--- src/rtl/scalar_point_mult_if.sv ---
// Request/result bundle of the scalar point multiplier: operands, start strobe, result and status.
interface scalar_point_mult_if #(
    parameter int N   = 3,
    parameter int K_W = 4
);
    logic           start;
    logic [K_W-1:0] k;
    logic [N-1:0]   X0;
    logic [N-1:0]   Y0;
    logic [N-1:0]   Z0;
    logic [N-1:0]   X1;
    logic [N-1:0]   Y1;
    logic [N-1:0]   Z1;
    logic           busy;
    logic           done;

    modport master (
        output start, k, X0, Y0, Z0,
        input  X1, Y1, Z1, busy, done
    );

    modport slave (
        input  start, k, X0, Y0, Z0,
        output X1, Y1, Z1, busy, done
    );
endinterface

--- src/rtl/scalar_point_mult.sv ---
// Double-and-add scalar multiplier Q = k*P on y^2 = x^3 + 1 over GF(7), MSB first.
// Latency: done pulses in the cycle after edge 2*K_W counted from the accepting edge.
// Backpressure: none; start is only sampled in IDLE, requests while busy are dropped.
module scalar_point_mult #(
    parameter int N   = 3,
    parameter int K_W = 4
) (
    input  logic              clk,
    input  logic              reset,
    scalar_point_mult_if.slave bus
);
    localparam int IW = (K_W > 1) ? $clog2(K_W) : 1;
    localparam logic [N-1:0] MODP = N'(7);

    typedef struct packed {
        logic [N-1:0] x;
        logic [N-1:0] y;
        logic [N-1:0] z;
    } point_t;

    typedef enum logic [1:0] {IDLE, DBL, ADD} state_t;

    localparam point_t IDENT = {N'(0), N'(1), N'(0)};

    function automatic logic [N-1:0] red(input logic [N-1:0] a);
        return (a >= MODP) ? a - MODP : a;
    endfunction

    function automatic logic [N-1:0] addm(input logic [N-1:0] a, input logic [N-1:0] b);
        logic [N:0] s;
        s = {1'b0, a} + {1'b0, b};
        return (s >= {1'b0, MODP}) ? N'(s - {1'b0, MODP}) : N'(s);
    endfunction

    function automatic logic [N-1:0] subm(input logic [N-1:0] a, input logic [N-1:0] b);
        return addm(a, (b == '0) ? '0 : MODP - b);
    endfunction

    function automatic logic [N-1:0] mulm(input logic [N-1:0] a, input logic [N-1:0] b);
        logic [2*N-1:0] aa;
        logic [2*N-1:0] bb;
        logic [2*N-1:0] p;
        aa = {{N{1'b0}}, a};
        bb = {{N{1'b0}}, b};
        p  = (aa * bb) % {{N{1'b0}}, MODP};
        return p[N-1:0];
    endfunction

    // Inverse in GF(7); zero maps to zero so a degenerate Z never produces X.
    function automatic logic [N-1:0] invm(input logic [N-1:0] a);
        logic [N-1:0] r;
        case (a)
            N'(1):   r = N'(1);
            N'(2):   r = N'(4);
            N'(3):   r = N'(5);
            N'(4):   r = N'(2);
            N'(5):   r = N'(3);
            N'(6):   r = N'(6);
            default: r = '0;
        endcase
        return r;
    endfunction

    // Projective inputs, normalised affine (Z = 1) output; P + (-P) gives (0,1,0).
    function automatic point_t pointAddition(input point_t a, input point_t b);
        logic [N-1:0] za, zb, x1, y1, x2, y2, lam, x3, y3;
        point_t r;
        za  = invm(red(a.z));
        zb  = invm(red(b.z));
        x1  = mulm(red(a.x), za);
        y1  = mulm(red(a.y), za);
        x2  = mulm(red(b.x), zb);
        y2  = mulm(red(b.y), zb);
        lam = '0;
        x3  = '0;
        y3  = '0;
        r   = IDENT;
        if (a.z == '0) begin
            r = b;
        end else if (b.z == '0) begin
            r = a;
        end else if (x1 == x2 && addm(y1, y2) == '0) begin
            r = IDENT;
        end else begin
            if (x1 == x2)
                lam = mulm(mulm(N'(3), mulm(x1, x1)), invm(addm(y1, y1)));
            else
                lam = mulm(subm(y2, y1), invm(subm(x2, x1)));
            x3 = subm(subm(mulm(lam, lam), x1), x2);
            y3 = subm(mulm(lam, subm(x1, x3)), y1);
            r  = {x3, y3, N'(1)};
        end
        return r;
    endfunction

    state_t         state, state_nxt;
    point_t         acc, acc_nxt;
    logic           acc_inf, acc_inf_nxt;
    point_t         p_q, p_nxt;
    logic [K_W-1:0] k_q, k_nxt;
    logic [IW-1:0]  idx, idx_nxt;
    point_t         out_q, out_nxt;
    logic           done_q, done_nxt;
    point_t         dbl_res;
    point_t         add_res;

    always_comb begin
        dbl_res = pointAddition(acc, acc);
        add_res = pointAddition(acc, p_q);
    end

    always_comb begin
        state_nxt   = state;
        acc_nxt     = acc;
        acc_inf_nxt = acc_inf;
        p_nxt       = p_q;
        k_nxt       = k_q;
        idx_nxt     = idx;
        out_nxt     = out_q;
        done_nxt    = 1'b0;
        case (state)
            IDLE: begin
                if (bus.start) begin
                    p_nxt       = {bus.X0, bus.Y0, bus.Z0};
                    k_nxt       = bus.k;
                    acc_inf_nxt = 1'b1;
                    idx_nxt     = IW'(K_W - 1);
                    state_nxt   = DBL;
                end
            end
            DBL: begin
                if (!acc_inf) begin
                    acc_nxt     = dbl_res;
                    acc_inf_nxt = (dbl_res.z == '0);
                end
                state_nxt = ADD;
            end
            ADD: begin
                if (k_q[idx] && p_q.z != '0) begin
                    if (acc_inf) begin
                        acc_nxt     = p_q;
                        acc_inf_nxt = 1'b0;
                    end else begin
                        acc_nxt     = add_res;
                        acc_inf_nxt = (add_res.z == '0);
                    end
                end
                if (idx == '0) begin
                    // Result reflects this final add, so publish the next-state accumulator.
                    out_nxt   = acc_inf_nxt ? IDENT : acc_nxt;
                    done_nxt  = 1'b1;
                    state_nxt = IDLE;
                end else begin
                    idx_nxt   = idx - IW'(1);
                    state_nxt = DBL;
                end
            end
            default: state_nxt = IDLE;
        endcase
    end

    always_ff @(posedge clk) begin
        if (!reset) begin
            state   <= IDLE;
            acc     <= '0;
            acc_inf <= 1'b1;
            p_q     <= '0;
            k_q     <= '0;
            idx     <= '0;
            out_q   <= IDENT;
            done_q  <= 1'b0;
        end else begin
            state   <= state_nxt;
            acc     <= acc_nxt;
            acc_inf <= acc_inf_nxt;
            p_q     <= p_nxt;
            k_q     <= k_nxt;
            idx     <= idx_nxt;
            out_q   <= out_nxt;
            done_q  <= done_nxt;
        end
    end

    assign bus.X1   = out_q.x;
    assign bus.Y1   = out_q.y;
    assign bus.Z1   = out_q.z;
    assign bus.done = done_q;
    assign bus.busy = (state != IDLE);
endmodule

--- src/flat_wrapper.sv ---
// flat-port wrapper written by rule: the top's interface ports become plain ports
module scalar_point_mult_flat 
#(
    parameter int N   = 3,
    parameter int K_W = 4
)
  (clk, reset, bus_start, bus_k, bus_X0, bus_Y0, bus_Z0, bus_X1, bus_Y1, bus_Z1, bus_busy, bus_done);
  scalar_point_mult_if #(.N(N), .K_W(K_W)) bus_i ();
  input  logic clk;
  input  logic reset;
  input wire logic [$bits(bus_i.start)-1:0] bus_start;
  input wire logic [$bits(bus_i.k)-1:0] bus_k;
  input wire logic [$bits(bus_i.X0)-1:0] bus_X0;
  input wire logic [$bits(bus_i.Y0)-1:0] bus_Y0;
  input wire logic [$bits(bus_i.Z0)-1:0] bus_Z0;
  output wire logic [$bits(bus_i.X1)-1:0] bus_X1;
  output wire logic [$bits(bus_i.Y1)-1:0] bus_Y1;
  output wire logic [$bits(bus_i.Z1)-1:0] bus_Z1;
  output wire logic [$bits(bus_i.busy)-1:0] bus_busy;
  output wire logic [$bits(bus_i.done)-1:0] bus_done;
  assign bus_i.start = bus_start;
  assign bus_i.k = bus_k;
  assign bus_i.X0 = bus_X0;
  assign bus_i.Y0 = bus_Y0;
  assign bus_i.Z0 = bus_Z0;
  assign bus_X1 = bus_i.X1;
  assign bus_Y1 = bus_i.Y1;
  assign bus_Z1 = bus_i.Z1;
  assign bus_busy = bus_i.busy;
  assign bus_done = bus_i.done;
  scalar_point_mult #(.N(N), .K_W(K_W)) u_core (.clk(clk), .reset(reset), .bus(bus_i));
endmodule
--- config.mk ---
export PLATFORM = ihp-sg13g2
export DESIGN_NAME = scalar_point_mult_flat
export DESIGN_NICKNAME = d
export VERILOG_FILES = /design/src/rtl/scalar_point_mult_if.sv /design/src/rtl/scalar_point_mult.sv /design/src/flat_wrapper.sv
export SDC_FILE = /design/constraint.sdc
export NUM_CORES = 1
export LEC_CHECK = 0
export BUFFER_PORTS_ARGS = -buffer_cell sg13g2_buf_2
export CORE_MARGIN = 20
export CORE_UTILIZATION = 35
export CTS_BUF_LIST = sg13g2_buf_8
export CTS_CLUSTER_SIZE = 4
export DETAILED_ROUTE_END_ITERATION = 12
export SYNTH_ARGS = -nofsm -noshare
export SYNTH_HDL_FRONTEND = slang
export SYNTH_SLANG_ARGS = --single-unit
--- constraint.sdc ---
create_clock -name clk -period 4.12 [get_ports clk]
set_input_delay 0.412 -clock clk [delete_from_list [all_inputs] [get_ports clk]]
set_output_delay 0.412 -clock clk [all_outputs]
set_load 0.01 [all_outputs]
-- Word-level counts from Yosys, hierarchy flattened
Index checks and enable logic that the tools add are counted.
- equal/unequal tests: 31
- multiplexer cells: 68
- $mul: 13
- $add $sub $neg: 36
- reduce and logical (&&, ||, !) cells: 27
- $lt $le $gt $ge: 19
- div/mod/pow operators: 13
- bitwise logic cells: 0
- shift operators: 0
- operators by type and width (operator ; count):
    $mux W3 ; 39
    $mux W9 ; 9
    $mod A6 B3 Y6 const B ; 12
    $mul A3 B3 Y6 ; 12
    $pmux W3 S6 ; 4
    $sub A3 B3 Y3 const B ; 18
    $add A3 B3 Y4 ; 12
    $ge A4 B3 Y1 const B ; 12
    $eq A3 B3 Y1 const B ; 12
    $logic_not A3 Y1 ; 11
    $eq A3 B2 Y1 const B ; 8
    $ge A3 B3 Y1 const B ; 6
    $pmux W9 S2 ; 1
    $sub A3 B3 Y3 const A ; 5
    $eq A3 B1 Y1 const B ; 4
    $reduce_and A2 Y1 ; 5
    $mux W1 ; 8
    $ne A2 B2 Y1 const B ; 4
    $mod A5 B3 Y6 const B ; 1
    $mux W2 ; 3
    $pmux W2 S3 ; 1
    $reduce_and A3 Y1 ; 2
    $reduce_bool A2 Y1 ; 3
    $reduce_bool A3 Y1 ; 2
    other kinds (11) ; 13
- bits in latches: 0
- input port bits: 16
- logic and storage cells: 221
- register bits: 37
- output and inout port bits: 11
- memory bits (read-only): 0
- memory bits (writable): 0
- memories kept: 0

-- Longest topological paths before layout
Gate-level depths: netlist of the first run.
- depth after elaboration: 49
- mapped depth: 41

-- Worst setup path after synthesis of the first run
OpenSTA, ideal clock, no wires.
- kind: reg-to-reg
- from: register u_core.acc[0] (netlist bit)
- to: register u_core.out_q, in the netlist u_core.bus.Y1[0]
- arrival: 4359 ps
- slack: -371 ps
- required time: 3988 ps
- clock period less this slack: 4491 ps
- cell stages (with the launch flop): 39
- path through: dfrbpq_1 -> buf_16 -> buf_16 -> nor2b_1 -> o21ai_1 -> and3_1 -> buf_8 -> a221oi_1 -> or4_1 -> a221oi_1 -> buf_4 -> or3_1 -> nand3_1 -> a221oi_1 -> buf_8 -> buf_16 -> nor3_2 -> o21ai_1 -> (+3 left out) -> or4_1 -> buf_2 -> a21o_1 -> and4_1 -> nor3_2 -> and2_1 -> buf_4 -> nor2_1 -> o21ai_1 -> a21o_1 -> buf_2 -> and2_2 -> buf_8 -> nand3_1 -> and4_1 -> a221oi_1 -> a21o_1 -> a22oi_1
- longest elaborated chain between the ends: 47
- elaborated cells on any way between the ends: 107
- classes of those cells: 20 x add/sub; 8 x mul; 8 x div; 9 x order compare; 19 x eq/ne; 36 x mux; 7 x reduce/logical
- RTL lines (element ; RTL line ; RTL):
    start, declared ; scalar_point_mult.sv:97 ; point_t acc, acc_nxt;
    start signal, assigned ; scalar_point_mult.sv:174 ; acc <= acc_nxt;
    branches (longest 43 deep; another with $mul A3 B3 Y6) ; -- ;
    $mux W9 * ; scalar_point_mult.sv:78 ; if (a.z == '0) begin
    $mux W9 ; scalar_point_mult.sv:140 ; if (acc_inf) begin
    $mux W9 ; scalar_point_mult.sv:139 ; if (k_q[idx] && p_q.z != '0) begin
    $mux W9 * ; scalar_point_mult.sv:150 ; out_nxt = acc_inf_nxt ? IDENT : acc_nxt;
    end signal, assigned ; scalar_point_mult.sv:179 ; out_q <= out_nxt;
    end, declared ; scalar_point_mult.sv:102 ; point_t out_q, out_nxt;
Every way passes the cells marked *. The select of a mux whose other input is x is not followed.
A chain may end at the register's enable or synchronous reset.

-- Final worst setup path of the first run
- from: register u_core.acc[1] (netlist bit)
- to: register u_core.out_q, in the netlist u_core.bus.Y1[0]
The elaborated chain is that of the path after synthesis.

==> results of run 1 <==
report_power, final:
part | switching (mW) | total, mW | internal [mW]
Sequential | 0.0131 | 0.517 | 0.504
Clock | 0.101 | 0.268 | 0.165
Combinational | 0.364 | 0.665 | 0.301
per-stage QoR:
step,worst slack [ps],hold slack [ps]
floorplan,-258.7,277.4
global placement,-776.3,284.6
detailed placement,-942.9,287.6
CTS,-765.1,295.9
global route,-1383,321.0
finish,-1030,299.2
layout make-up:
class / count / area (sq um)
fillers: 2624 / 22710
tie cells: 37 / 268.5
multi-input cells: 1043 / 10570
flip-flops and latches: 37 / 1827
inverters: 27 / 147.0
clock inverters: 7 / 38.10
repair buffers: 567 / 4903
clock buffers: 9 / 212.3
routing by layer:
| metal | vias up | GRT usage | routed length, microns | share of wire |
|---|---|---|---|---|
| Metal1 | 5378 | - | - | - |
| Metal4 | 5 | 0.003269 | 2858 | 0.078 |
| Metal2 | 4808 | 0.2105 | 18680 | 0.51 |
| Metal5 | - | 0 | 25 | 0.00068 |
| Metal3 | 517 | 0.1198 | 15280 | 0.41 |
Yosys cell counts:
cell      number  area [sq um]
nor3_1        41         372.0
buf_2         37         335.7
buf_16         6         272.2
nor2b_1       54         489.9
nor3_2         8         130.6
a221oi_1      36         522.5
nand4_1       17         185.1
a21oi_1       90         816.5
a21o_1        38         482.6
buf_4         31         450.0
a22oi_1       68         737.7
and4_1         9         130.6
or4_1          6         87.09
or2_1         21         190.5
nor4_2         6         130.6
nor4_1        11         119.8
buf_1         60         435.5
mux2_1         9         163.3
buf_8         28         660.4
inv_1         27         147.0
and3_2         6         76.20
nand2_2        2         21.77
nand2_1      101         733.0
and2_1        49         444.5
nand3_1       75         680.4
nand3b_1       9         114.3
tiehi          1         7.258
xnor2_1       33         479.0
xor2_1         5         72.58
and2_2         2         21.77
nor2b_2        6         76.20
or3_1         11         139.7
a21o_2         1         14.52
nand2b_1      17         154.2
nor2_1       115         834.6
o21ai_1      158          1433
and3_1        21         266.7
a21oi_2       10         145.2
nor2_2         7         76.20
mux4_1         1         38.10
dfrbpq_1      37          1813
state kept, by name (all words and copies together), names as in the netlist:
name	flops
u_core.acc	9
u_core.acc_inf	1
u_core.bus.X1	3
u_core.bus.Y1	3
u_core.bus.Z1	3
u_core.bus.done	1
u_core.idx	2
u_core.k_q	4
u_core.p_q	9
u_core.state	2
path summary, 6_finish.rpt:
path | start | end | slack (ps)
max | u_core.acc[1]$_SDFFE_PN0P_ | u_core.bus.Y1[0]$_SDFFE_PN1P_ | -1030
min | u_core.bus.Y1[2]$_SDFFE_PN0P_ | u_core.bus.Y1[2]$_SDFFE_PN0P_ | 300
max reg2reg | u_core.acc[1]$_SDFFE_PN0P_ | u_core.bus.Y1[0]$_SDFFE_PN1P_ | -1030
min reg2reg | u_core.bus.Y1[2]$_SDFFE_PN0P_ | u_core.bus.Y1[2]$_SDFFE_PN0P_ | 300
cells by family (layout without fill, tap and decap cells):
logic type             count (synthesis)  count (layout)  share of synthesized area
AND/OR/NAND/NOR                      594             594                     0.3776
buffers and inverters                189             610                     0.1586
other                                  1              37                  0.0005005
XOR/XNOR                              38              38                    0.03804
multiplexers                          10              10                    0.01389
AO/OA/AOI/OAI                        401             401                     0.2863
flip-flops                            37              37                     0.1250
worst register-to-register path: cells and delay by family (launching register included):
family / cells / stage delay, ps
mux: 1 / 190
buf+inv: 13 / 1410
simple gates: 12 / 1480
flops: 1 / 220
xor+xnor: 1 / 70
compound gates: 13 / 1630
what timing repair did:
item,4_1_cts,5_1_grt
setup buffers,87,38
hold endpoints to repair,0,0
resized for setup,46,40
pin swaps,71,82
endpoints found under the setup margin,6,12
==> impl_metrics.yaml, run 1 <==
run_status:
  status: "finished, violations left"
  violations: "negative setup slack"
setup_path:
  endpoint_kind: "register"
  critPathRequiredTime_ps: 4160
  worst_path_dominant_cell_family: "compound AO/OA/AOI/OAI gates"
  critPathKind: "register to register"
  crit_slowest_cell: "or4_1"
  r2r.worst_path.cells: 40
  crit_buf_inv: 13
  start_kind: "register"
  worstPathArrival_ps: 5190
  path_max_fanout: 7
  worstSetupPathDepth: 40
  cpPeakStageDelay_ps: 250
  cpMostUsedCell: "buf_2"
placement:
  portBuffers: 26
  placed_area_sq_um: 16680
  hpwl_mm: 29.35
  dp.cells: 1626
  gp_congestion: 0.5341
route:
  num_vias: 10710
  ant_nets: 0
  avgViaCountPerCell: 6.200
  drt-pass1-iter-count: 5
  drt_iter0_markers: 639
  wl_mm: 36.84
  wl_per_cell_microns: 21.33
  drc: 0
power_and_ir_drop:
  finalPower_mw: 1.450
  p_leak_nw: 1510
  ir_worst_vdd_v: 0.002317
  power_density_nw_per_um2: 80.72
floorplanning:
  rows: 53
  io_pins: 27
  dieArea_sq_um: 59330
  start_util: 0.3566
  n_tap_cell: 0
  die_height_microns: 243.6
  die_w_microns: 243.6
  core-area_sq_um: 40680
sta:
  final.setup.tns_ps: -6051
  fin_crit_sh: 1.250
  rsz0062_at_grt: "yes"
  clock.fmax_mhz: 194.2
  setup_slack_ps: -1030
  period_needed_ps: 5150
  setup_viol: 6
  hold_viol: 0
  clock_skew_ps: 4.533
  drv_fanout: 0
  slew_violations: 0
  worstMarginPinSlew_ps: 448.5
  max_slew_margin: 0.8211
cts:
  clock_latency_ps: 170
  h-tree-depth: 3
  cts_buffer_depth: 2
  clock-sinks: 37
  clkTransAtPathRegs_ps: 30
  hold_buffers: 0
  cts_root_buf: "buf_8"
  cts_tree: "built"
  cts_buffers: 9
synthesis:
  synth-seq-area-share: 0.1250
  yosysWarnings: 1
  ys_ff_latch: 37
  syn-cell-area_sq_um: 14500
  synth.distinct_cells: 41
  syn_inst: 1270
  syn_avg_cell_area_sq_um: 11.42
grt:
  grt_start_max_net_pins: 9
  antenna_found_initial: 0
  grt.overflow.total: 0
  track_usage: 0.08087
  grt_pass1_vias: 9955
  grt_pass1_wl_mm: 59.33
layout:
  finalNetCount: 1738
  fin_area_sq_um: 17960
  final_cell_count_no_fill: 1727
  drive_gt1_frac: 0.1471
  final_cell_mix: "418 x buf_1, 158 x o21ai_1, 110 x nor2_1"
  final_core_util: 0.4416
  syn_to_final_growth_pct: 23.86
  final_common_cell: "buf_1"
  antenna_cells: 0
hold_path:
  hold-path-cell-count: 2
  hold_class: "register to register"
flow_run:
  drv_cap: 0
No activity file was read; power rests on OpenSTA's default activity.
==> inputs of run 2 (changes only) <==
SKIP_CTS_REPAIR_TIMING = 1   (was unset)
SLEW_MARGIN = 20   (was unset)
==> impl_metrics.yaml, run 2 (synthesis results as in run 1) <==
hold_path:
  hold_class: "register to register"
  hold-path-cell-count: 2
route:
  drc: 0
  ant_nets: 0
  wl_per_cell_microns: 21.09
  num_vias: 10490
  drt_iter0_markers: 632
  avgViaCountPerCell: 6.197
  drt-pass1-iter-count: 5
  wl_mm: 35.71
run_status:
  violations: "negative setup slack"
  status: "finished, violations left"
sta:
  final.setup.tns_ps: -6587
  clock.fmax_mhz: 200.1
  slew_violations: 0
  rsz0062_at_grt: "yes"
  worstMarginPinSlew_ps: 445.5
  setup_viol: 8
  setup_slack_ps: -878.1
  hold_viol: 0
  period_needed_ps: 4998
  drv_fanout: 0
  clock_skew_ps: 6.059
  max_slew_margin: 0.8223
  fin_crit_sh: 1.213
grt:
  track_usage: 0.07647
  grt_start_max_net_pins: 9
  grt.overflow.total: 0
  grt_pass1_vias: 9555
  grt_pass1_wl_mm: 56.18
  antenna_found_initial: 0
setup_path:
  cpPeakStageDelay_ps: 230
  start_kind: "register"
  worstSetupPathDepth: 36
  critPathRequiredTime_ps: 4160
  worst_path_dominant_cell_family: "simple AND/OR/NAND/NOR gates"
  r2r.worst_path.cells: 36
  endpoint_kind: "register"
  crit_buf_inv: 9
  cpMostUsedCell: "a221oi_1"
  crit_slowest_cell: "or4_1"
  critPathKind: "register to register"
  worstPathArrival_ps: 5040
  path_max_fanout: 8
layout:
  reg_top3: "u_core.acc x9, u_core.p_q x9, u_core.k_q x4"
  syn_to_final_growth_pct: 20.32
  finalNetCount: 1704
  antenna_cells: 0
  final_core_util: 0.4290
  final_cell_mix: "414 x buf_1, 158 x o21ai_1, 112 x nor2_1"
  drive_gt1_frac: 0.1217
  final_common_cell: "buf_1"
floorplanning:
  dieArea_sq_um: 59330
  n_tap_cell: 0
  die_height_microns: 243.6
  core-area_sq_um: 40680
  start_util: 0.3566
  die_w_microns: 243.6
  rows: 53
  io_pins: 27
power_and_ir_drop:
  finalPower_mw: 1.395
  p_leak_nw: 1528
  ir_worst_vdd_v: 0.001695
  power_density_nw_per_um2: 79.91
cts:
  h-tree-depth: 3
  clkTransAtPathRegs_ps: 30
  cts_tree: "built"
  clock-sinks: 37
  cts_buffers: 9
  clock_latency_ps: 170
  cts_buffer_depth: 2
  cts_root_buf: "buf_8"
placement:
  portBuffers: 26
  pre_cts_ws_ps: -942.9
  gp_congestion: 0.5341
  hpwl_mm: 29.35
flow_run:
  drv_cap: 0
[run 2: changes by cell type in the layout (fill, tap and decap cells not counted), sizes merged]
| cell | before | now |
|---|---|---|
| buf | 576 | 542 |
[run 2: layer usage]
metal   vias up  global-route usage  routed length [microns]
Metal1     5312                   -                        -
Metal2     4681              0.1946                    17990
Metal3      496              0.1171                    15000
Metal4        2            0.002749                     2715
Metal5        -                   0                        8
[run 2: path summary, 6_finish.rpt]
path	to	slack (ps)	startpoint
worst max-delay path	u_core.bus.Y1[0]$_SDFFE_PN1P_	-880	u_core.p_q[0]$_SDFFE_PN0P_
worst min-delay path	u_core.bus.Y1[2]$_SDFFE_PN0P_	300	u_core.bus.Y1[2]$_SDFFE_PN0P_
worst max register to register	u_core.bus.Y1[0]$_SDFFE_PN1P_	-880	u_core.p_q[0]$_SDFFE_PN0P_
worst min register to register	u_core.bus.Y1[2]$_SDFFE_PN0P_	300	u_core.bus.Y1[2]$_SDFFE_PN0P_
[run 2: final cells by class]
type | count | area (sq um)
clock buffers | 9 | 212.3
clock inverters | 7 | 38.10
fillers | 2682 | 23230
inverters | 27 | 147.0
multi-input cells | 1043 | 10490
flip-flops and latches | 37 | 1823
tie cells | 37 | 268.5
repair buffers | 533 | 4474
[run 2: power breakdown]
group | internal (mW) | total (mW) | switching, mW
clock network | 0.165 | 0.268 | 0.101
registers | 0.504 | 0.518 | 0.0134
logic | 0.266 | 0.609 | 0.343
[run 2: worst min-delay path, cell delays in order (launching register included)]
cell and delay, ps:
dfrbpq_1 180, nand3_1 40, o21ai_1 40
[run 2: metrics by stage]
stage               cells  hold slack, ps  instance area, sq um
finish               1693           296.3                 17450
global route         1693           321.0                 17450
CTS                  1642           295.9                 16930
detailed placement   1626           287.6                 16680
global placement     1626           284.6                 16680
floorplan            1306           277.4                 14810
